This design was run with a modified .lib file in place of the original IHP SG13G2 PDK's. Gate delays, capacitances and power were changed (see the excerpt below), so these are not the results of the original IHP SG13G2. The PDK's .lef, .gds and wire RC files are unchanged.

**src/rtl/mcpu_pkg.sv**
```systemverilog
// Shared encodings for the multi-cycle MIPS controller: FSM states, opcode/funct
// values, ALU operation codes and datapath mux selects.
package mcpu_pkg;

    typedef enum logic [4:0] {
        S_IF     = 5'd0,
        S_ID     = 5'd1,
        S_EX_R   = 5'd2,
        S_WB_R   = 5'd3,
        S_EX_I   = 5'd4,
        S_WB_I   = 5'd5,
        S_EX_MA  = 5'd6,
        S_MEM_RD = 5'd7,
        S_WB_LW  = 5'd8,
        S_MEM_WR = 5'd9,
        S_BR     = 5'd10,
        S_JMP    = 5'd11,
        S_JAL    = 5'd12,
        S_JR     = 5'd13,
        S_JALR   = 5'd14,
        S_WB_LUI = 5'd15,
        S_ERET   = 5'd16,
        S_INT    = 5'd17
    } state_e;

    localparam logic [5:0] OP_RTYPE = 6'b000000;
    localparam logic [5:0] OP_J     = 6'b000010;
    localparam logic [5:0] OP_JAL   = 6'b000011;
    localparam logic [5:0] OP_BEQ   = 6'b000100;
    localparam logic [5:0] OP_BNE   = 6'b000101;
    localparam logic [5:0] OP_ADDI  = 6'b001000;
    localparam logic [5:0] OP_SLTI  = 6'b001010;
    localparam logic [5:0] OP_ANDI  = 6'b001100;
    localparam logic [5:0] OP_ORI   = 6'b001101;
    localparam logic [5:0] OP_XORI  = 6'b001110;
    localparam logic [5:0] OP_LUI   = 6'b001111;
    localparam logic [5:0] OP_ERET  = 6'b010000;
    localparam logic [5:0] OP_LW    = 6'b100011;
    localparam logic [5:0] OP_SW    = 6'b101011;

    localparam logic [5:0] FN_JR    = 6'b001000;
    localparam logic [5:0] FN_JALR  = 6'b001001;

    localparam logic [2:0] ALU_AND = 3'b000;
    localparam logic [2:0] ALU_OR  = 3'b001;
    localparam logic [2:0] ALU_ADD = 3'b010;
    localparam logic [2:0] ALU_XOR = 3'b011;
    localparam logic [2:0] ALU_NOR = 3'b100;
    localparam logic [2:0] ALU_SRL = 3'b101;
    localparam logic [2:0] ALU_SUB = 3'b110;
    localparam logic [2:0] ALU_SLT = 3'b111;

    localparam logic [2:0] PCS_ALU    = 3'b000;
    localparam logic [2:0] PCS_ALUOUT = 3'b001;
    localparam logic [2:0] PCS_JUMP   = 3'b010;
    localparam logic [2:0] PCS_RS     = 3'b011;
    localparam logic [2:0] PCS_EPC    = 3'b100;
    localparam logic [2:0] PCS_VECTOR = 3'b101;

    localparam logic [1:0] DTR_ALUOUT = 2'b00;
    localparam logic [1:0] DTR_MDR    = 2'b01;
    localparam logic [1:0] DTR_LUI    = 2'b10;
    localparam logic [1:0] DTR_PC     = 2'b11;

    // Returns {valid, alu_code} for an R-type ALU funct field.
    function automatic logic [3:0] fun_alu(input logic [5:0] fun);
        case (fun)
            6'b100000: fun_alu = {1'b1, ALU_ADD};
            6'b100010: fun_alu = {1'b1, ALU_SUB};
            6'b100100: fun_alu = {1'b1, ALU_AND};
            6'b100101: fun_alu = {1'b1, ALU_OR};
            6'b100110: fun_alu = {1'b1, ALU_XOR};
            6'b100111: fun_alu = {1'b1, ALU_NOR};
            6'b000010: fun_alu = {1'b1, ALU_SRL};
            6'b101010: fun_alu = {1'b1, ALU_SLT};
            default:   fun_alu = {1'b0, ALU_AND};
        endcase
    endfunction

    // ALU code for the immediate-arithmetic opcodes.
    function automatic logic [2:0] op_alu(input logic [5:0] op);
        case (op)
            OP_ADDI: op_alu = ALU_ADD;
            OP_ANDI: op_alu = ALU_AND;
            OP_ORI:  op_alu = ALU_OR;
            OP_XORI: op_alu = ALU_XOR;
            OP_SLTI: op_alu = ALU_SLT;
            default: op_alu = ALU_ADD;
        endcase
    endfunction

endpackage

```
**src/rtl/mcpu_ctrl_int_arb.sv**
```systemverilog
// Interrupt pending register: rising-edge capture per line, fixed priority
// (lowest index wins), one-hot acknowledge while the controller is granting.
module int_pending_arb #(
    parameter int N_INT    = 4,
    parameter int INT_ID_W = (N_INT > 1) ? $clog2(N_INT) : 1
) (
    input  logic                clk,
    input  logic                rst,
    input  logic [N_INT-1:0]    int_req_i,
    input  logic                grant_i,
    output logic                any_pending_o,
    output logic [INT_ID_W-1:0] int_id_o,
    output logic [N_INT-1:0]    int_ack_o
);

    logic [N_INT-1:0] hist_q, pending_q, pending_d, rise_s;
    logic             found_s;

    // Lowest-index pending source, acknowledge and next pending state.
    always_comb begin
        int_id_o = '0;
        found_s  = 1'b0;
        for (int i = 0; i < N_INT; i++) begin
            if (pending_q[i] && !found_s) begin
                int_id_o = INT_ID_W'(i);
                found_s  = 1'b1;
            end else begin
                found_s  = found_s;
            end
        end
        any_pending_o = |pending_q;
        int_ack_o     = (grant_i && found_s) ? (N_INT'(1) << int_id_o) : '0;
        rise_s        = int_req_i & ~hist_q;
        // A fresh edge on the bit being acknowledged keeps it pending.
        pending_d     = (pending_q & ~int_ack_o) | rise_s;
    end

    // Request history and pending bits.
    always_ff @(posedge clk) begin
        if (rst) begin
            hist_q    <= '0;
            pending_q <= '0;
        end else begin
            hist_q    <= int_req_i;
            pending_q <= pending_d;
        end
    end

endmodule

```
**src/rtl/mcpu_ctrl_int.sv**
```systemverilog
// Multi-cycle MIPS control FSM with memory stall and vectored interrupts taken
// only at instruction boundaries.
module mcpu_ctrl_int
    import mcpu_pkg::*;
#(
    parameter int N_INT      = 4,
    parameter int INT_ID_W   = (N_INT > 1) ? $clog2(N_INT) : 1,
    parameter int ALU_CTRL_W = 3
) (
    input  logic                  clk,
    input  logic                  rst,
    input  logic [5:0]            OPcode,
    input  logic [5:0]            Fun,
    input  logic                  zero,
    input  logic                  MIO_ready,
    input  logic [N_INT-1:0]      int_req,
    input  logic                  int_en,
    output logic                  IorD,
    output logic                  IRWrite,
    output logic                  mem_r,
    output logic                  mem_w,
    output logic                  CPU_MIO,
    output logic                  RegDst,
    output logic                  Jal,
    output logic                  ALUSrcA,
    output logic [1:0]            ALUSrc_B,
    output logic [ALU_CTRL_W-1:0] ALU_Control,
    output logic [1:0]            DatatoReg,
    output logic                  RegWrite,
    output logic                  PCWrite,
    output logic [2:0]            PCSource,
    output logic                  epc_we,
    output logic [INT_ID_W-1:0]   int_id,
    output logic [N_INT-1:0]      int_ack,
    output logic                  in_isr,
    output logic                  illegal,
    output logic [4:0]            state
);

    state_e     state_q, state_d, bound_s;
    logic       in_isr_q, in_isr_d;
    logic       any_pending_s;
    logic [2:0] alu_s;
    logic [3:0] fun_dec_s;

    int_pending_arb #(.N_INT(N_INT), .INT_ID_W(INT_ID_W)) u_arb (
        .clk           (clk),
        .rst           (rst),
        .int_req_i     (int_req),
        .grant_i       ((state_q == S_INT) && !rst),
        .any_pending_o (any_pending_s),
        .int_id_o      (int_id),
        .int_ack_o     (int_ack)
    );

    assign in_isr      = in_isr_q;
    assign state       = rst ? 5'd0 : state_q;
    assign ALU_Control = ALU_CTRL_W'(alu_s);
    assign fun_dec_s   = fun_alu(Fun);

    // Next state, ISR flag and Moore datapath controls; everything idles in reset.
    always_comb begin
        state_d   = state_q;
        in_isr_d  = in_isr_q;
        IorD      = 1'b0;
        IRWrite   = 1'b0;
        mem_r     = 1'b0;
        mem_w     = 1'b0;
        CPU_MIO   = 1'b0;
        RegDst    = 1'b0;
        Jal       = 1'b0;
        ALUSrcA   = 1'b0;
        ALUSrc_B  = 2'b00;
        alu_s     = ALU_AND;
        DatatoReg = DTR_ALUOUT;
        RegWrite  = 1'b0;
        PCWrite   = 1'b0;
        PCSource  = PCS_ALU;
        epc_we    = 1'b0;
        illegal   = 1'b0;
        bound_s   = (int_en && !in_isr_q && any_pending_s) ? S_INT : S_IF;
        if (!rst) begin
            case (state_q)
                S_IF: begin
                    mem_r   = 1'b1;
                    CPU_MIO = 1'b1;
                    if (MIO_ready) begin
                        IRWrite  = 1'b1;
                        PCWrite  = 1'b1;
                        ALUSrc_B = 2'b01;
                        alu_s    = ALU_ADD;
                        state_d  = S_ID;
                    end else begin
                        state_d  = S_IF;
                    end
                end
                S_ID: begin
                    ALUSrc_B = 2'b11;
                    alu_s    = ALU_ADD;
                    case (OPcode)
                        OP_RTYPE: begin
                            if (Fun == FN_JR) begin
                                state_d = S_JR;
                            end else if (Fun == FN_JALR) begin
                                state_d = S_JALR;
                            end else if (fun_dec_s[3]) begin
                                state_d = S_EX_R;
                            end else begin
                                illegal = 1'b1;
                                state_d = bound_s;
                            end
                        end
                        OP_LW, OP_SW:                              state_d = S_EX_MA;
                        OP_BEQ, OP_BNE:                            state_d = S_BR;
                        OP_J:                                      state_d = S_JMP;
                        OP_JAL:                                    state_d = S_JAL;
                        OP_LUI:                                    state_d = S_WB_LUI;
                        OP_ADDI, OP_ANDI, OP_ORI, OP_XORI, OP_SLTI: state_d = S_EX_I;
                        OP_ERET:                                   state_d = S_ERET;
                        default: begin
                            illegal = 1'b1;
                            state_d = bound_s;
                        end
                    endcase
                end
                S_EX_R: begin
                    ALUSrcA = 1'b1;
                    alu_s   = fun_dec_s[2:0];
                    state_d = S_WB_R;
                end
                S_WB_R: begin
                    RegDst   = 1'b1;
                    RegWrite = 1'b1;
                    state_d  = bound_s;
                end
                S_EX_I: begin
                    ALUSrcA  = 1'b1;
                    ALUSrc_B = 2'b10;
                    alu_s    = op_alu(OPcode);
                    state_d  = S_WB_I;
                end
                S_WB_I: begin
                    RegWrite = 1'b1;
                    state_d  = bound_s;
                end
                S_EX_MA: begin
                    ALUSrcA  = 1'b1;
                    ALUSrc_B = 2'b10;
                    alu_s    = ALU_ADD;
                    state_d  = (OPcode == OP_SW) ? S_MEM_WR : S_MEM_RD;
                end
                S_MEM_RD: begin
                    mem_r   = 1'b1;
                    CPU_MIO = 1'b1;
                    IorD    = 1'b1;
                    state_d = MIO_ready ? S_WB_LW : S_MEM_RD;
                end
                S_WB_LW: begin
                    RegWrite  = 1'b1;
                    DatatoReg = DTR_MDR;
                    state_d   = bound_s;
                end
                S_MEM_WR: begin
                    mem_w   = 1'b1;
                    CPU_MIO = 1'b1;
                    IorD    = 1'b1;
                    state_d = MIO_ready ? bound_s : S_MEM_WR;
                end
                S_BR: begin
                    ALUSrcA  = 1'b1;
                    alu_s    = ALU_SUB;
                    PCSource = PCS_ALUOUT;
                    // OPcode[0] separates bne (000101) from beq (000100).
                    PCWrite  = zero ^ OPcode[0];
                    state_d  = bound_s;
                end
                S_JMP, S_JAL: begin
                    PCWrite  = 1'b1;
                    PCSource = PCS_JUMP;
                    if (state_q == S_JAL) begin
                        RegWrite  = 1'b1;
                        Jal       = 1'b1;
                        DatatoReg = DTR_PC;
                    end else begin
                        RegWrite  = 1'b0;
                    end
                    state_d  = bound_s;
                end
                S_JR, S_JALR: begin
                    PCWrite  = 1'b1;
                    PCSource = PCS_RS;
                    if (state_q == S_JALR) begin
                        RegWrite  = 1'b1;
                        RegDst    = 1'b1;
                        DatatoReg = DTR_PC;
                    end else begin
                        RegWrite  = 1'b0;
                    end
                    state_d  = bound_s;
                end
                S_WB_LUI: begin
                    RegWrite  = 1'b1;
                    DatatoReg = DTR_LUI;
                    state_d   = bound_s;
                end
                S_ERET: begin
                    PCWrite  = 1'b1;
                    PCSource = PCS_EPC;
                    in_isr_d = 1'b0;
                    // Leaving the handler, so another pending source may enter at once.
                    state_d  = (int_en && any_pending_s) ? S_INT : S_IF;
                end
                S_INT: begin
                    epc_we   = 1'b1;
                    PCWrite  = 1'b1;
                    PCSource = PCS_VECTOR;
                    in_isr_d = 1'b1;
                    state_d  = S_IF;
                end
                default: state_d = S_IF;
            endcase
        end else begin
            state_d  = S_IF;
            in_isr_d = 1'b0;
        end
    end

    // State and handler-active registers.
    always_ff @(posedge clk) begin
        if (rst) begin
            state_q  <= S_IF;
            in_isr_q <= 1'b0;
        end else begin
            state_q  <= state_d;
            in_isr_q <= in_isr_d;
        end
    end

endmodule
```
**config.mk**
```make
export PLATFORM = ihp-sg13g2
export DESIGN_NAME = mcpu_ctrl_int
export DESIGN_NICKNAME = d
export VERILOG_FILES = /design/src/rtl/mcpu_pkg.sv /design/src/rtl/mcpu_ctrl_int_arb.sv /design/src/rtl/mcpu_ctrl_int.sv
export SDC_FILE = /design/constraint.sdc
export NUM_CORES = 1
export LEC_CHECK = 0
export BUFFER_PORTS_ARGS = -buffer_cell sg13g2_buf_4
export CAP_MARGIN = 10
export CELL_PAD_IN_SITES_DETAIL_PLACEMENT = 0
export CELL_PAD_IN_SITES_GLOBAL_PLACEMENT = 1
export CORE_UTILIZATION = 23
export CTS_CLUSTER_SIZE = 6
export DETAILED_ROUTE_END_ITERATION = 6
export LIB_FILES = /design/modified/sg13g2_stdcell_typ_1p20V_25C.lib
export PLACE_DENSITY = 0.55
export REMOVE_ABC_BUFFERS = 1
export SLEW_MARGIN = 30
export SYNTH_ARGS = -nofsm -noshare
export SYNTH_HDL_FRONTEND = slang
export SYNTH_SLANG_ARGS = --single-unit
```
**constraint.sdc**
```tcl
create_clock -name clk -period 2.35 [get_ports clk]
set_input_delay 0 -clock clk [delete_from_list [all_inputs] [get_ports clk]]
set_output_delay 0 -clock clk [all_outputs]
set_load 0.01 [all_outputs]
```
**ihp-sg13g2_excerpts/config.mk**
```make
# From ihp-sg13g2/config.mk (excerpt)
# The design's config.mk overrides what is set with ?=.
export DONT_USE_CELLS += \
sg13g2_lgcp_1 \
sg13g2_sighold \
sg13g2_slgcp_1 \
sg13g2_dfrbp_2
export IO_PLACER_V ?= Metal2
export IO_PLACER_H ?= Metal3
export MIN_ROUTING_LAYER    ?= Metal2
export MAX_ROUTING_LAYER    ?= Metal5
```
**ihp-sg13g2_excerpts/tech.lef**
```lef
# From ihp-sg13g2/lef/sg13g2_tech.lef (excerpt)
LAYER Metal1
  TYPE ROUTING ;
  DIRECTION HORIZONTAL ;
  PITCH 0.42 ;
  WIDTH 0.16 ;
END Metal1
LAYER Metal2
  TYPE ROUTING ;
  DIRECTION VERTICAL ;
  PITCH 0.48 ;
  WIDTH 0.20 ;
END Metal2
LAYER Metal3
  TYPE ROUTING ;
  DIRECTION HORIZONTAL ;
  PITCH 0.42 ;
  WIDTH 0.20 ;
END Metal3
LAYER Metal4
  TYPE ROUTING ;
  DIRECTION VERTICAL ;
  PITCH 0.48 ;
  WIDTH 0.20 ;
END Metal4
LAYER Metal5
  TYPE ROUTING ;
  DIRECTION HORIZONTAL ;
  PITCH 0.42 ;
  WIDTH 0.20 ;
END Metal5
# From ihp-sg13g2/lef/sg13g2_stdcell.lef (excerpt)
SITE CoreSite
  CLASS CORE ;
  SIZE 0.48 BY 3.78 ;
END CoreSite
```
**ihp-sg13g2_excerpts/setRC.tcl**
```tcl
# From ihp-sg13g2/setRC.tcl (excerpt)
# Resistance in kohm and capacitance in pF, per um of wire. Final timing uses extracted values instead.
set_layer_rc -layer Metal2 -resistance 2.53519E-03 -capacitance 1.69121E-04
set_layer_rc -layer Metal3 -resistance 1.54329E-03 -capacitance 1.82832E-04
set_layer_rc -layer Metal4 -resistance 6.31424E-04 -capacitance 1.66454E-04
set_layer_rc -layer Metal5 -resistance 6.84051E-04 -capacitance 8.57431E-05
set_wire_rc -signal -resistance 2.07259E-03 -capacitance 1.73072E-04
set_wire_rc -clock -resistance 2.48603E-03 -capacitance 1.44812E-04
```
**ihp-sg13g2_excerpts/modified/cells.lib**
```liberty
/* modified .lib: these are not the original PDK's values */
/* An excerpt, not the whole library; the values are the modified ones that the flow read. It holds,
   for a selection of cell families, the type with the most total area after synthesis of run 1. It
   also covers part of the worst setup path after layout of run 1. Delay tables are given for some
   arcs of that path, cut to the rows and columns near its slews and loads. Of an arc's conditions,
   only those that set its delay on the path are kept. Further tables are examples, with their first
   few index points only. Other cells, attributes and tables are omitted. */
/* /design/modified/sg13g2_stdcell_typ_1p20V_25C.lib (modified) */
library (sg13g2_stdcell_typ_1p20V_25C) {
  delay_model : table_lookup;
  capacitive_load_unit (1,pf);
  leakage_power_unit : "1pW";
  time_unit : "1ns";
  voltage_unit : "1V";
  nom_voltage : 1.2;
  power_lut_template (POWER_7x7ds1) {
    variable_1 : input_transition_time;
    variable_2 : total_output_net_capacitance;
  }
  lu_table_template (TIMING_DELAY_7x7ds1) {
    variable_1 : input_net_transition;
    variable_2 : total_output_net_capacitance;
  }
  power_lut_template (passive_POWER_7x1ds1) {
    variable_1 : input_transition_time;
  }
  cell (sg13g2_a21oi_1) {
    area : 9.072;
    cell_leakage_power : 115.622;
    pin (Y) {
      direction : "output";
      function : "!((A1*A2)+B1)";
      internal_power () {
        related_pin : "B1";
        rise_power (POWER_7x7ds1) {
          index_1 ("0.0186, 0.0966");
          index_2 ("0.001, 0.0234, 0.039");
          values ( \
            "0.00180792, 0.00216864, 0.00213536", \
            "0.00176, 0.00196801, 0.00200673" \
          );
        }
      }
    }
    pin (A1) {
      direction : "input";
      capacitance : 0.00358656;
    }
    pin (A2) {
      direction : "input";
      capacitance : 0.00362889;
    }
    pin (B1) {
      direction : "input";
      capacitance : 0.00342517;
    }
  }
  cell (sg13g2_a221oi_1) {
    area : 14.5152;
    pin (Y) {
      direction : "output";
      function : "!((A1*A2)+(B1*B2)+C1)";
      timing () {
        related_pin : "B1";
        timing_sense : negative_unate;
        timing_type : combinational;
        when : "(A1 * !A2 * B2 * !C1)";
        cell_fall (TIMING_DELAY_7x7ds1) {
          index_1 ("0.3294, 0.6408");
          index_2 ("0.001, 0.0234");
          values ( \
            "0.22173, 0.495115", \
            "0.290342, 0.653309" \
          );
        }
      }
    }
    pin (A1) {
      direction : "input";
      capacitance : 0.00353019;
    }
    pin (A2) {
      direction : "input";
      capacitance : 0.00357294;
    }
    pin (B1) {
      direction : "input";
      capacitance : 0.00348019;
    }
    pin (B2) {
      direction : "input";
      capacitance : 0.0035945;
    }
    pin (C1) {
      direction : "input";
      capacitance : 0.00339852;
    }
  }
  cell (sg13g2_and2_1) {
    area : 9.072;
    cell_leakage_power : 166.508;
    pin (X) {
      direction : "output";
      function : "(A*B)";
      timing () {
        related_pin : "A";
        timing_sense : positive_unate;
        timing_type : combinational;
        cell_rise (TIMING_DELAY_7x7ds1) {
          index_1 ("0.0186, 0.0966, 0.174");
          index_2 ("0.001, 0.0234");
          values ( \
            "0.121324, 0.2472", \
            "0.180232, 0.307888", \
            "0.218888, 0.348057" \
          );
        }
      }
    }
    pin (A) {
      direction : "input";
      capacitance : 0.00302565;
    }
    pin (B) {
      direction : "input";
      capacitance : 0.00301798;
    }
  }
  cell (sg13g2_buf_1) {
    area : 7.2576;
    cell_leakage_power : 98.1821;
    pin (X) {
      direction : "output";
      function : "A";
    }
    pin (A) {
      direction : "input";
      capacitance : 0.00319138;
    }
  }
  cell (sg13g2_buf_4) {
    area : 14.5152;
    pin (X) {
      direction : "output";
      function : "A";
      timing () {
        related_pin : "A";
        timing_sense : positive_unate;
        timing_type : combinational;
        cell_rise (TIMING_DELAY_7x7ds1) {
          index_1 ("0.174, 0.3294");
          index_2 ("0.001, 0.0936");
          values ( \
            "0.157697, 0.245681", \
            "0.206478, 0.300418" \
          );
        }
      }
    }
    pin (A) {
      direction : "input";
      capacitance : 0.00522003;
    }
  }
  cell (sg13g2_dfrbpq_1) {
    area : 48.9888;
    cell_leakage_power : 433.939;
    pin (Q) {
      direction : "output";
      function : "IQ";
      timing () {
        related_pin : "CLK";
        timing_sense : non_unate;
        timing_type : rising_edge;
        cell_rise (TIMING_DELAY_7x7ds1) {
          index_1 ("0.0186, 0.0966, 0.174");
          index_2 ("0.001, 0.0234");
          values ( \
            "0.157875, 0.223772", \
            "0.195822, 0.262299", \
            "0.221748, 0.288102" \
          );
        }
      }
    }
    pin (CLK) {
      direction : "input";
      capacitance : 0.00301895;
      internal_power () {
        rise_power (passive_POWER_7x1ds1) {
          index_1 ("0.0186, 0.0966");
          values ( \
            "0.010384, 0.0100209" \
          );
        }
      }
    }
    pin (D) {
      direction : "input";
      capacitance : 0.00154739;
    }
    pin (RESET_B) {
      direction : "input";
      capacitance : 0.00554446;
    }
    ff (IQ,IQN) {
      clear : "RESET_B'";
      clocked_on : "CLK";
      next_state : "D";
    }
  }
  cell (sg13g2_inv_1) {
    area : 5.4432;
    cell_leakage_power : 61.1131;
    pin (Y) {
      direction : "output";
      function : "!(A)";
      timing () {
        related_pin : "A";
        timing_sense : negative_unate;
        timing_type : combinational;
        cell_rise (TIMING_DELAY_7x7ds1) {
          index_1 ("0.0186, 0.0966, 0.174");
          index_2 ("0.001, 0.0234");
          values ( \
            "0.0396899, 0.163851", \
            "0.0768785, 0.245841", \
            "0.0954564, 0.310788" \
          );
        }
      }
    }
    pin (A) {
      direction : "input";
      capacitance : 0.0040431;
    }
  }
  cell (sg13g2_mux2_1) {
    area : 18.144;
    cell_leakage_power : 226.632;
    pin (X) {
      direction : "output";
      function : "(!S*A0)+(S*A1)";
      timing () {
        related_pin : "A0";
        timing_sense : positive_unate;
        timing_type : combinational;
        cell_rise (TIMING_DELAY_7x7ds1) {
          index_1 ("0.0186, 0.0966");
          index_2 ("0.001, 0.0234");
          values ( \
            "0.104979, 0.198819", \
            "0.152169, 0.246451" \
          );
        }
      }
    }
    pin (A0) {
      direction : "input";
      capacitance : 0.00275274;
    }
    pin (A1) {
      direction : "input";
      capacitance : 0.00285576;
    }
    pin (S) {
      direction : "input";
      capacitance : 0.00499981;
    }
  }
  cell (sg13g2_nand2b_1) {
    area : 9.072;
    cell_leakage_power : 153.055;
    pin (Y) {
      direction : "output";
      function : "!(!A_N*B)";
      timing () {
        related_pin : "B";
        timing_sense : negative_unate;
        timing_type : combinational;
        cell_fall (TIMING_DELAY_7x7ds1) {
          index_1 ("0.0966, 0.174, 0.3294");
          index_2 ("0.0234, 0.039, 0.0648");
          values ( \
            "0.176364, 0.244489, 0.355819", \
            "0.208773, 0.280292, 0.393183", \
            "0.262259, 0.342543, 0.46334" \
          );
        }
      }
    }
    pin (A_N) {
      direction : "input";
      capacitance : 0.00322874;
    }
    pin (B) {
      direction : "input";
      capacitance : 0.00435653;
    }
  }
  cell (sg13g2_nor2_1) {
    area : 7.2576;
    cell_leakage_power : 99.5082;
    pin (Y) {
      direction : "output";
      function : "!(A+B)";
      timing () {
        related_pin : "B";
        timing_sense : negative_unate;
        timing_type : combinational;
        cell_rise (TIMING_DELAY_7x7ds1) {
          index_1 ("0.0966, 0.174, 0.3294");
          index_2 ("0.001, 0.0234, 0.039");
          values ( \
            "0.106722, 0.371834, 0.536887", \
            "0.129334, 0.432702, 0.60011", \
            "0.160192, 0.539605, 0.724321" \
          );
        }
      }
      internal_power () {
        related_pin : "B";
        rise_power (POWER_7x7ds1) {
          index_1 ("0.0186, 0.0966");
          index_2 ("0.001, 0.0234");
          values ( \
            "0.00145998, 0.00173305", \
            "0.00140546, 0.0015675" \
          );
        }
      }
    }
    pin (A) {
      direction : "input";
      capacitance : 0.00389207;
    }
    pin (B) {
      direction : "input";
      capacitance : 0.0037364;
    }
  }
  cell (sg13g2_nor2b_1) {
    area : 9.072;
    pin (Y) {
      direction : "output";
      function : "!(A+!B_N)";
      timing () {
        related_pin : "B_N";
        timing_sense : positive_unate;
        timing_type : combinational;
        cell_rise (TIMING_DELAY_7x7ds1) {
          index_1 ("0.0186, 0.0966, 0.174");
          index_2 ("0.001, 0.0234, 0.039");
          values ( \
            "0.13156, 0.371854, 0.536179", \
            "0.192935, 0.433683, 0.598512", \
            "0.23239, 0.473469, 0.638238" \
          );
        }
      }
    }
    pin (A) {
      direction : "input";
      capacitance : 0.00374205;
    }
    pin (B_N) {
      direction : "input";
      capacitance : 0.00290039;
    }
  }
  cell (sg13g2_nor4_1) {
    area : 10.8864;
    pin (Y) {
      direction : "output";
      function : "!(A+B+C+D)";
      timing () {
        related_pin : "C";
        timing_sense : negative_unate;
        timing_type : combinational;
        cell_rise (TIMING_DELAY_7x7ds1) {
          index_1 ("0.0966, 0.174, 0.3294");
          index_2 ("0.001, 0.0234, 0.039");
          values ( \
            "0.222466, 0.714408, 1.05103", \
            "0.253541, 0.759208, 1.09609", \
            "0.298771, 0.849565, 1.18979" \
          );
        }
      }
    }
    pin (A) {
      direction : "input";
      capacitance : 0.00382304;
    }
    pin (B) {
      direction : "input";
      capacitance : 0.00384384;
    }
    pin (C) {
      direction : "input";
      capacitance : 0.00380458;
    }
    pin (D) {
      direction : "input";
      capacitance : 0.00362572;
    }
  }
  cell (sg13g2_o21ai_1) {
    area : 9.072;
    cell_leakage_power : 119.042;
    pin (Y) {
      direction : "output";
      function : "!((A1+A2)*B1)";
      timing () {
        related_pin : "A1";
        timing_sense : negative_unate;
        timing_type : combinational;
        cell_rise (TIMING_DELAY_7x7ds1) {
          index_1 ("0.0186, 0.0966");
          index_2 ("0.001, 0.0234");
          values ( \
            "0.0942465, 0.315314", \
            "0.134441, 0.361005" \
          );
        }
      }
    }
    pin (A1) {
      direction : "input";
      capacitance : 0.0047876;
    }
    pin (A2) {
      direction : "input";
      capacitance : 0.00474365;
    }
    pin (B1) {
      direction : "input";
      capacitance : 0.00455767;
    }
  }
  cell (sg13g2_or2_1) {
    area : 9.072;
    cell_leakage_power : 116.044;
    pin (X) {
      direction : "output";
      function : "(A+B)";
      timing () {
        related_pin : "A";
        timing_sense : positive_unate;
        timing_type : combinational;
        cell_rise (TIMING_DELAY_7x7ds1) {
          index_1 ("0.0186, 0.0966");
          index_2 ("0.001, 0.0234");
          values ( \
            "0.0586214, 0.127235", \
            "0.0972716, 0.166429" \
          );
        }
      }
    }
    pin (A) {
      direction : "input";
      capacitance : 0.00320937;
    }
    pin (B) {
      direction : "input";
      capacitance : 0.00298626;
    }
  }
  cell (sg13g2_tiehi) {
    area : 7.2576;
    cell_leakage_power : 78.9699;
    pin (L_HI) {
      direction : "output";
      function : "1";
    }
  }
  cell (sg13g2_xnor2_1) {
    area : 14.5152;
    cell_leakage_power : 309.68;
    pin (Y) {
      direction : "output";
      function : "!(A^B)";
      timing () {
        related_pin : "A";
        timing_sense : non_unate;
        timing_type : combinational;
        cell_rise (TIMING_DELAY_7x7ds1) {
          index_1 ("0.0186, 0.0966, 0.174");
          index_2 ("0.001, 0.0234, 0.039");
          values ( \
            "0.101721, 0.348596, 0.516769", \
            "0.153224, 0.40875, 0.577604", \
            "0.185218, 0.460706, 0.631018" \
          );
        }
      }
    }
    pin (A) {
      direction : "input";
      capacitance : 0.00792672;
    }
    pin (B) {
      direction : "input";
      capacitance : 0.00717452;
    }
  }
}
```
The following results are with the modified .lib, not the original.
# ---- Use of the excerpt's cells after synthesis of run 1
# cell_type n total_area_um2
set synth_cells_by_type {}
lappend synth_cells_by_type {dfrbpq_1 14 685.8}
lappend synth_cells_by_type {nor2_1 37 268.5}
lappend synth_cells_by_type {a21oi_1 23 208.7}
lappend synth_cells_by_type {o21ai_1 17 154.2}
lappend synth_cells_by_type {nand2b_1 16 145.2}
lappend synth_cells_by_type {nor4_1 13 141.5}
lappend synth_cells_by_type {inv_1 21 114.3}
lappend synth_cells_by_type {nor2b_1 11 99.8}
lappend synth_cells_by_type {mux2_1 5 90.7}
lappend synth_cells_by_type {or2_1 9 81.6}
lappend synth_cells_by_type {buf_1 9 65.3}
lappend synth_cells_by_type {and2_1 7 63.5}
lappend synth_cells_by_type {a221oi_1 4 58.1}
lappend synth_cells_by_type {buf_4 2 29.0}
lappend synth_cells_by_type {xnor2_1 2 29.0}
lappend synth_cells_by_type {tiehi 1 7.3}
lappend synth_cells_by_type {{types not in the excerpt (15)} 72 750.9}
lappend synth_cells_by_type {total 263 2993.5}

# ---- Slew, load and delay along the final worst setup path of run 1
# Extracted parasitics: loads include the wires, and delays are computed at the effective capacitance, not at the whole load.
dict set report layout_launch {
  path_type {flip-flop to output port}
  launch_clk_at_ns 0.2017
}
# cell_type pins edge_in_out input_wire_delay_ns in_slew_ns fanout load_pF cell_delay_ns out_arrival_ns
set layout_path_arcs {}
lappend layout_path_arcs {dfrbpq_1 CLK->Q rise->rise 0.0000 0.0549 2 0.0087 0.1981 0.3998}
lappend layout_path_arcs {nor2b_1 B_N->Y rise->rise 0.0001 0.0454 2 0.0123 0.2744 0.6742}
lappend layout_path_arcs {nand2b_1 B->Y rise->fall 0.0001 0.2194 5 0.0256 0.2347 0.9090}
lappend layout_path_arcs {nor4_1 C->Y fall->rise 0.0004 0.1826 2 0.0102 0.4650 1.3744}
lappend layout_path_arcs {a221oi_1 B1->Y rise->fall 0.0001 0.4405 1 0.0062 0.3171 1.6916}
lappend layout_path_arcs {nor2_1 B->Y fall->rise 0.0001 0.2597 1 0.0062 0.2261 1.9178}
lappend layout_path_arcs {buf_4 A->X rise->rise 0.0000 0.1964 1 0.0122 0.1754 2.0933}
dict set report layout_path_end {
  arrival_ns 2.0934
  required_ns 2.3500
  path_slack_ns 0.2566
}

The following results are with the modified .lib, not the original.
==> metrics, run 1 <==
CTS Buffer Depth 2; post-route ant nets 0; Root Buffer buf_4; H-tree lvl count 1; synth warn 1; Starting DRT DRC Count 98; CTS sink count 14; CTS Buf Count 3; max-fanout violation count 0; fin nets 371; Slew headroom 0.795; Worst Setup End Kind output port; status finished clean; Routed WL 8.44 mm; CTS tree built; largest net degree at the start of global routing 9; Final Hold Vio Count 0; Synth cell types 31; Netlist Area Pre-Place 2990 sq um; I/O pin cnt 55; area added between synthesis and finish 32.7%; DIE AREA 22200 sq um; # Post-CTS Setup Buffers 0; Min-Delay Path Class primary input to register; Post-Route Setup TNS 0 ns; Total Power 0.000610 W; chip width 149 um; DRT Pass-1 Iters 4; Required @ worst endpoint 2.35 ns; # Taps 0; wire per inst 24.3 um; most common cell after layout, fill and taps aside buf_4; fmax 478 MHz; skew final 0.00157 ns; Hold Slack 0.0149 ns; DP HPWL 7.14 mm; sequential share of the synthesized area 0.229; initial antenna violation count 0; fill count 908; total grt overflow 0; Final Max Slew Viols 0; WS Path Type register to output port; ant diodes 0; Leak Pwr 710 nW; Final Cycle Share 0.891; Crit Path Max Fanout 5; RSZ-0062 raised after global routing false; Worst Max-Slew Pin Slew 0.514 ns; GP Congestion 0.490; Clk Latency, worst-skew pair 0.20 ns; Initial Utilization 0.240; commonest non-fill, non-tap cells in the layout buf_4 (57), nor2_1 (37), buf_1 (26); post-cts sizing count 0; I/O Buffers 54; share of layout cells above drive strength 1 0.181; DR vias 1977; worst vdd ir 800 uV; min cycle time layout 2.09 ns; P per Cell Area 154 nW/um^2; Total GRT Usage 0.0514; Max Cap Viol 0; number of synthesized register bits 14; CORE AREA 12500 sq um; Die Y 149 um; vias in the first global route 2043; drt via density 5.68; first-pass GRT wire length 13.2 mm; drt drc 0; Avg Inst Size Synth 11.4 sq um; Mapped Cells 263; hold-fix buffers at CTS 0; Worst-path clk slew 0.06 ns; Startpoint Class register; Final setup viols 0; Critical Path AT 2.09 ns; Placement Rows 29
## kinds of logic after synthesis
logic type	after synthesis	synth area share
AND/OR/NAND/NOR	149	0.444
AO/OA/AOI/OAI	56	0.187
buffers and inverters	34	0.0879
flip-flops	14	0.229
multiplexers	5	0.0303
XOR/XNOR	4	0.0194
other	1	0.00242
## flip-flops by register name, indices dropped and copies added (netlist names)
| name | flops |
|---|---|
| u_arb.hist_q | 4 |
| in_isr | 1 |
| state_q | 5 |
| u_arb.pending_q | 4 |
## layout make-up
cell class / instances / area (sq um) / share of cell area
Multi-Input combinational cell: 214 / 2040 / 0.513
Timing Repair Buffer: 82 / 991 / 0.249
Sequential cell: 14 / 686 / 0.173
Inverter: 21 / 114 / 0.0288
Tie cell: 14 / 102 / 0.0256
Clock buffer: 3 / 43.5 / 0.0110
## cell usage after synthesis
library cell,instances,area [sq um]
nor2_1,37,269
a21oi_1,23,209
inv_1,21,114
nor3_1,19,172
nand2_1,18,131
o21ai_1,17,154
nand2b_1,16,145
dfrbpq_1,14,686
nor4_1,13,142
nor2b_1,11,99.8
buf_1,9,65.3
nand3_1,9,81.6
or2_1,9,81.6
a22oi_1,8,86.8
and2_1,7,63.5
mux2_1,5,90.7
a21o_1,4,50.8
a221oi_1,4,58.1
and3_1,2,25.4
buf_4,2,29.0
nor4_2,2,43.5
or4_1,2,29.0
xnor2_1,2,29.0
xor2_1,2,29.0
buf_16,1,45.4
buf_2,1,9.07
nand2_2,1,10.9
nand3b_1,1,12.7
nor2_2,1,10.9
or3_1,1,12.7
tiehi,1,7.26
## worst max-delay path, cell delays in order (launching register included)
cell,delay (ns)
dfrbpq_1,0.20
nor2b_1,0.27
nand2b_1,0.23
nor4_1,0.47
a221oi_1,0.32
nor2_1,0.23
buf_4,0.18
## metal layers
layer,vias up,wire [um],track usage
Metal4,0,156,0
Metal5,-,0,0
Metal3,33,3710,0.0800
Metal1,1075,-,-
Metal2,869,4580,0.131
## worst paths after layout
| check | start | to | slack [ns] | cells past startpoint |
|---|---|---|---|---|
| worst max-delay path | state_q[2]$_SDFF_PP0_ | ALU_Control[2] | 0.26 | 6 |
| worst min-delay path | int_req[3] | u_arb.hist_q[3]$_SDFF_PP0_ | 0.01 | 2 |
| worst max register to register | state_q[2]$_SDFF_PP0_ | state_q[3]$_SDFF_PP0_ | 0.32 | 7 |
| worst min register to register | u_arb.hist_q[3]$_SDFF_PP0_ | u_arb.pending_q[3]$_SDFF_PP0_ | 0.38 | 2 |
## through the flow
stage	utilization	instance area, sq um	setup WS [ns]	cells
detailed placement	0.315	3930	0.304	345
global placement	0.315	3930	0.286	345
finish	0.319	3970	0.257	348
global route	0.319	3970	0.0310	348
floorplan	-	2940	0.348	263
CTS	0.318	3970	0.139	348
## power breakdown
part,switching (W),internal (W)
clock network,0.0000529,0.0000468
logic,0.000111,0.0000759
registers,0.00000939,0.000314
total,0.000173,0.000436
(Power assumes the default switching activity.)
==> run 2, diff against run 1 <==
--- a/config.mk
+++ b/config.mk
@@ -13,9 +13,10 @@
 export CTS_CLUSTER_SIZE = 6
 export DETAILED_ROUTE_END_ITERATION = 6
 export LIB_FILES = /design/modified/sg13g2_stdcell_typ_1p20V_25C.lib
-export PLACE_DENSITY = 0.55
+export PLACE_DENSITY = 0.54
 export REMOVE_ABC_BUFFERS = 1
 export SLEW_MARGIN = 30
 export SYNTH_ARGS = -nofsm -noshare
 export SYNTH_HDL_FRONTEND = slang
+export SYNTH_HIERARCHICAL = 1
 export SYNTH_SLANG_ARGS = --single-unit
The following results are with the modified .lib, not the original.
==> run 2 against run 1 <==
Largest power group unchanged; die area grew 2.8%; wire length grew 1.2%; maximum frequency shrank 0.14%; sequential power is essentially flat; setup slack lost 0.0029 ns; sequential share of layout area shrank 0.42 points; flip-flop and latch count is the same; clock skew is essentially flat; cell area grew 2.5%; critical path depth grew 1; critical path type unchanged.
==> metrics, run 2 <==
number of synthesized register bits 14 (unchanged); vias in the first global route 2085 (+2.1%); sequential share of the synthesized area 0.221 (-0.00803); Die Y 151 um (+1.4%); most frequent cell on the critical path a21oi_1; Largest register FFs 5 (unchanged); Final setup viols 0 (unchanged); Total Power 0.000628 W (+2.9%); synth warn 4 (+3); Crit Path Max Fanout 8 (+3); area added between synthesis and finish 31.2%; largest reg by FF count state_q; I/O pin cnt 55 (unchanged); Final Max Slew Viols 0 (unchanged); CTS sink count 14 (unchanged); max incr delay on CP 0.48 ns (about the same); Startpoint Class register; I/O Buffers 54 (unchanged); commonest non-fill, non-tap cells in the layout buf_4 (57), nor2_1 (35), o21ai_1 (23); largest net degree at the start of global routing 9 (unchanged); post-route ant nets 0 (unchanged); share of layout cells above drive strength 1 0.246 (+0.0646); count leader, synth nor2_1; Post-Route Setup TNS 0 ns (unchanged); Synth Flop Type dfrbpq_1; wire per inst 24.7 um (+1.8%); max-fanout violation count 0 (unchanged); DIE AREA 22800 sq um (+2.8%); most common cell after layout, fill and taps aside buf_4; CORE AREA 13100 sq um (+5.2%); chip width 151 um (+1.4%); Placement Rows 30 (+3.4%); min cycle time layout 2.10 ns (+0.00293 ns); Slew headroom 0.813 (+0.0181); Final Cycle Share 0.892 (+0.00125); Root Buffer buf_4; # Taps 0 (unchanged); GP Congestion 0.484 (-1.1%); CTS Buffer Depth 2 (unchanged); Max Cap Viol 0 (unchanged); total grt overflow 0 (unchanged); DRT Pass-1 Iters 4 (unchanged); initial antenna violation count 0 (unchanged); Post-synth top cells nor2_1 (35), o21ai_1 (23), a21oi_1 (20), nand2_1 (17), nor2b_1 (16); Min-Delay Path Class primary input to register; drt via density 5.78 (+1.7%); status finished clean; first-pass GRT wire length 13.2 mm (about the same); Routed WL 8.55 mm (+1.2%); hold-fix buffers at CTS 0 (unchanged); P per Cell Area 154 nW/um^2 (+0.44%); fin nets 369 (-0.54%); fill count 949 (+4.5%); skew final 0.00170 ns (+0.000137 ns); critical path cell sequence buf_2, inv_4, nand3_1, nor4_1, a21oi_1, a21oi_1, buf_4; Total GRT Usage 0.0502 (-0.00117); worst vdd ir 1630 uV (+100%); Mapped Cells 261 (-0.76%); Synth cell types 38 (+23%); Worst Setup End Kind output port; CTS Buf Count 3 (unchanged); DR vias 1999 (+1.1%); WS Path Type register to output port; Leak Pwr 761 nW (+7.2%); H-tree lvl count 1 (unchanged); Clk Latency, worst-skew pair 0.20 ns (about the same); share of the synthesized area in the top cell type 0.221 (-0.00803); slowest CP cell nor4_1; most area-hungry cell type in the Yosys netlist dfrbpq_1; Required @ worst endpoint 2.35 ns (about the same); Initial Utilization 0.237 (-0.00356); drt drc 0 (unchanged); CTS tree built; Starting DRT DRC Count 72 (-27%); Worst-path clk slew 0.06 ns (about the same); Area contributors post-synth dfrbpq_1 (22%), nor2_1 (8.2%), o21ai_1 (6.7%), a21oi_1 (5.8%), nor2b_1 (4.7%); RSZ-0062 raised after global routing false; fmax 477 MHz (-0.14%); Critical Path AT 2.10 ns (about the same); Final Hold Vio Count 0 (unchanged); Netlist Area Pre-Place 3100 sq um (+3.6%); DP HPWL 7.23 mm (+1.2%); Worst Max-Slew Pin Slew 0.468 ns (-0.0453 ns); Avg Inst Size Synth 11.9 sq um (+4.4%); ant diodes 0 (unchanged); Hold Slack 0.0107 ns (-0.00425 ns); Largest regs state_q x5, u_arb/hist_q x4, u_arb/pending_q x4
==> run 2: cell types whose count changed after synthesis, moves of 6 or more <==
cell	previous run	this run
inv_1	21	7
nor4_1	13	4
buf_1	9	3
inv_2	0	6
nor3_1	19	13
o21ai_1	17	23
==> run 2: worst max-delay path: cells and delay by family, from the launching register on <==
| family | cells | cell delay (ns) |
|---|---|---|
| and+or+nand+nor | 2 | 0.63 |
| DFF | 1 | 0.29 |
| buffers and inverters | 3 | 0.48 |
| AOI/OAI and AO/OA | 2 | 0.50 |
==> run 2: through the flow <==
stage          setup slack [ns]  std cells  cell area [sq um]  utilization
2_1_floorplan            0.0198        263               3040            -
3_3_place_gp              0.334        342               4010        0.306
3_5_place_dp              0.315        342               4010        0.306
4_1_cts                  0.0685        345               4060        0.309
5_1_grt                  0.0552        346               4070        0.310
6_report                  0.254        346               4070        0.310
==> run 2: area by class of cell <==
class	instances	area, sq um	area share
multi-input cells	220	2150	0.529
repair buffers	80	980	0.241
flip-flops and latches	14	686	0.168
inverters	15	107	0.0263
tie cells	14	102	0.0250
clock buffers	3	43.5	0.0107
==> run 2: final timing paths <==
path                         startpoint                            end  slack (ns)  depth (start not counted)
min                          int_req[0]     u_arb/hist_q[0]$_SDFF_PP0_        0.01                          2
max reg2reg       state_q[0]$_SDFF_PP0_          state_q[4]$_SDFF_PP0_        0.39                          6
min reg2reg  u_arb/hist_q[1]$_SDFF_PP0_  u_arb/pending_q[1]$_SDFF_PP0_        0.35                          2
max               state_q[1]$_SDFF_PP0_                 ALU_Control[2]        0.25                          7
==> run 2: what timing repair did <==
item / in CTS / in global routing
endpoints found under the setup margin: 0 / 4
hold endpoints to repair: 0 / 0
setup buffers: 0 / 1
resized for setup: 0 / 4
==> run 2: per-layer routing <==
metal	up-vias	wire length, um	track usage
Metal3	8	4000	0.0809
Metal4	0	52	0
Metal5	-	0	0
Metal2	913	4500	0.125
Metal1	1078	-	-
==> run 2: cells by family (layout without fill, tap and decap cells) <==
family | Yosys count | after routing | share of synthesized area
buf+inv | 25 | 98 | 0.0801
flops | 14 | 14 | 0.221
xor+xnor | 3 | 3 | 0.0140
simple gates | 152 | 152 | 0.465
other cells | 2 | 14 | 0.00468
mux | 2 | 2 | 0.0117
compound gates | 63 | 63 | 0.203
==> run 2: power breakdown <==
group	switching, W	total (W)	internal, W
registers	0.0000102	0.000324	0.000314
logic	0.000119	0.000202	0.0000822
clock network	0.0000543	0.000102	0.0000468
total	0.000184	0.000628	0.000443
==> run 3, diff against run 2 <==
==> constraint.sdc (replaced) <==
create_clock -name clk -period 2.35 [get_ports clk]
set_input_delay 0 -clock clk [delete_from_list [all_inputs] [get_ports clk]]
set_output_delay 0 -clock clk [all_outputs]
set_load 0.1 [all_outputs]
The following results are with the modified .lib, not the original.
==> run 3 against run 2 <==
Hold slack better by 0.00097 ns; clock-buffer cell count unchanged; via count decreased by 3.0%; clock power hardly changed; flip-flop and latch count unchanged; critical endpoint is now ALU_Control[1]; largest cell class unchanged.
==> metrics, run 3 (synthesis gave the netlist of run 2 again) <==
status finished clean; chip width 151 um (unchanged); Starting DRT DRC Count 90 (+25%); Max Cap Viol 0 (unchanged); min cycle time layout 2.07 ns (-0.0241 ns); Die Y 151 um (unchanged); hold-fix buffers at CTS 0 (unchanged); Worst Setup End Kind output port; commonest non-fill, non-tap cells in the layout buf_4 (57), nor2_1 (35), buf_1 (25); fin nets 368 (-0.27%); vias in the first global route 2097 (+0.58%); total grt overflow 0 (unchanged); drt via density 5.62 (-2.7%); # Taps 0 (unchanged); post-cts sizing count 0 (unchanged); H-tree lvl count 1 (unchanged); R2R Path End state_q[0]$_SDFF_PP0_; Min-Delay Path Class primary input to register; Clk Latency, worst-skew pair 0.20 ns (about the same); Critical Path AT 2.07 ns (-0.03 ns); DIE AREA 22800 sq um (unchanged); Placement Rows 30 (unchanged); largest net degree at the start of global routing 9 (unchanged); Worst R2R Path Depth 8 (+2); Final setup viols 0 (unchanged); Largest register FFs 5 (unchanged); # Post-CTS Setup Buffers 0 (unchanged); Leak Pwr 768 nW (+0.82%); Hold Slack 0.0117 ns (+0.000966 ns); Post-Route Setup TNS 0 ns (unchanged); fmax 483 MHz (+1.2%); I/O pin cnt 55 (unchanged); Place WS 0.270 ns (-0.0445 ns); wire per inst 23.6 um (-4.4%); I/O Buffers 54 (unchanged); Final Max Slew Viols 0 (unchanged); CTS Buf Count 3 (unchanged); ant diodes 0 (unchanged); Crit Path Max Fanout 7 (-1); largest reg by FF count state_q; most common cell after layout, fill and taps aside buf_4; Inst Count DP 342 (unchanged); Worst-path clk slew 0.06 ns (about the same); post-route ant nets 0 (unchanged); reg-to-reg setup timing slack 0.42 ns (+0.03 ns); CORE AREA 13100 sq um (unchanged); Startpoint Class register; R2R Path Start state_q[0]$_SDFF_PP0_; DRT Pass-1 Iters 4 (unchanged); routed wl Metal4 28 um (-46%); non-filler cells, final 345 (-0.29%); CTS tree built; CTS sink count 14 (unchanged); WS Path Type register to output port; Metal3 wire len 3.91 mm (-2.2%); max-fanout violation count 0 (unchanged); drt drc 0 (unchanged); end of the critical path ALU_Control[1]; initial antenna violation count 0 (unchanged); Routed WL 8.14 mm (-4.7%); DP HPWL 6.93 mm (-4.1%); P per Cell Area 172 nW/um^2 (+11%); Required @ worst endpoint 2.35 ns (about the same); Slew headroom 0.815 (+0.00185); Largest regs state_q x5, u_arb/hist_q x4, u_arb/pending_q x4; Initial Utilization 0.237 (unchanged); worst vdd ir 1540 uV (-5.5%); Worst Max-Slew Pin Slew 0.464 ns (-0.00465 ns); CP startpoint state_q[0]$_SDFF_PP0_; Root Buffer buf_4; DP Area 4010 sq um (about the same); share of layout cells above drive strength 1 0.241 (-0.00509); area added between synthesis and finish 31.1% (about the same); GP Congestion 0.487 (+0.62%); RSZ-0062 raised after global routing false; Final Cycle Share 0.882 (-0.0103); Design Area, Final 4070 sq um (about the same); WL Metal2 4.20 mm (-6.5%); skew final 0.000897 ns (-0.000806 ns); first-pass GRT wire length 12.7 mm (-3.4%); DR vias 1940 (-3.0%); worst setup margin 0.278 ns (+0.0241 ns); Total GRT Usage 0.0480 (-0.00218); Final Hold Vio Count 0 (unchanged); CTS Buffer Depth 2 (unchanged)
## run 3: how the worst min path moves through the flow
stage	from	endpoint	slack [ns]	cells after the start
floorplan	rst	in_isr$_SDFFE_PP0P_	0.07	1
global placement	int_req[0]	u_arb/hist_q[0]$_SDFF_PP0_	0.23	2
detailed placement	int_req[0]	u_arb/hist_q[0]$_SDFF_PP0_	0.23	2
CTS	int_req[0]	u_arb/hist_q[0]$_SDFF_PP0_	0.001	2
global route	int_req[0]	u_arb/hist_q[0]$_SDFF_PP0_	0.004	2
finish	int_req[0]	u_arb/hist_q[0]$_SDFF_PP0_	0.01	2
## run 3: per-layer routing
layer | global-route usage | up-vias | share of wire
Metal1 | - | 1070 | -
Metal2 | 0.111 | 862 | 0.52
Metal3 | 0.0842 | 8 | 0.48
Metal4 | 0 | 0 | 0.0034
Metal5 | 0 | - | 0
## run 3: power by group
part | internal (W) | switching [W] | total (W)
clock network | 0.0000468 | 0.0000542 | 0.000102
registers | 0.000314 | 0.00000930 | 0.000324
logic | 0.0000832 | 0.000190 | 0.000273
total | 0.000444 | 0.000253 | 0.000698
## run 3: worst max-delay path: stages (launching register included)
cell      delay (ns)
dfrbpq_1        0.21
buf_1           0.17
buf_1           0.18
or3_1           0.21
nor4_2          0.33
a221oi_1        0.31
nor2_1          0.21
buf_4           0.26
## run 3: area by class of cell
type | count | area [sq um]
Tie cell | 14 | 102
Timing Repair Buffer | 79 | 965
Inverter | 15 | 103
Sequential cell | 14 | 686
Fill cell | 929 | 9050
Multi-Input combinational cell | 220 | 2170
Clock buffer | 3 | 43.5
## run 3: stage by stage
step,power [W],utilization
6_report,0.000698,0.310
5_1_grt,0.000737,0.310
4_1_cts,0.000706,0.309
3_5_place_dp,0.000602,0.306
3_3_place_gp,0.000605,0.306
2_1_floorplan,0.000501,-
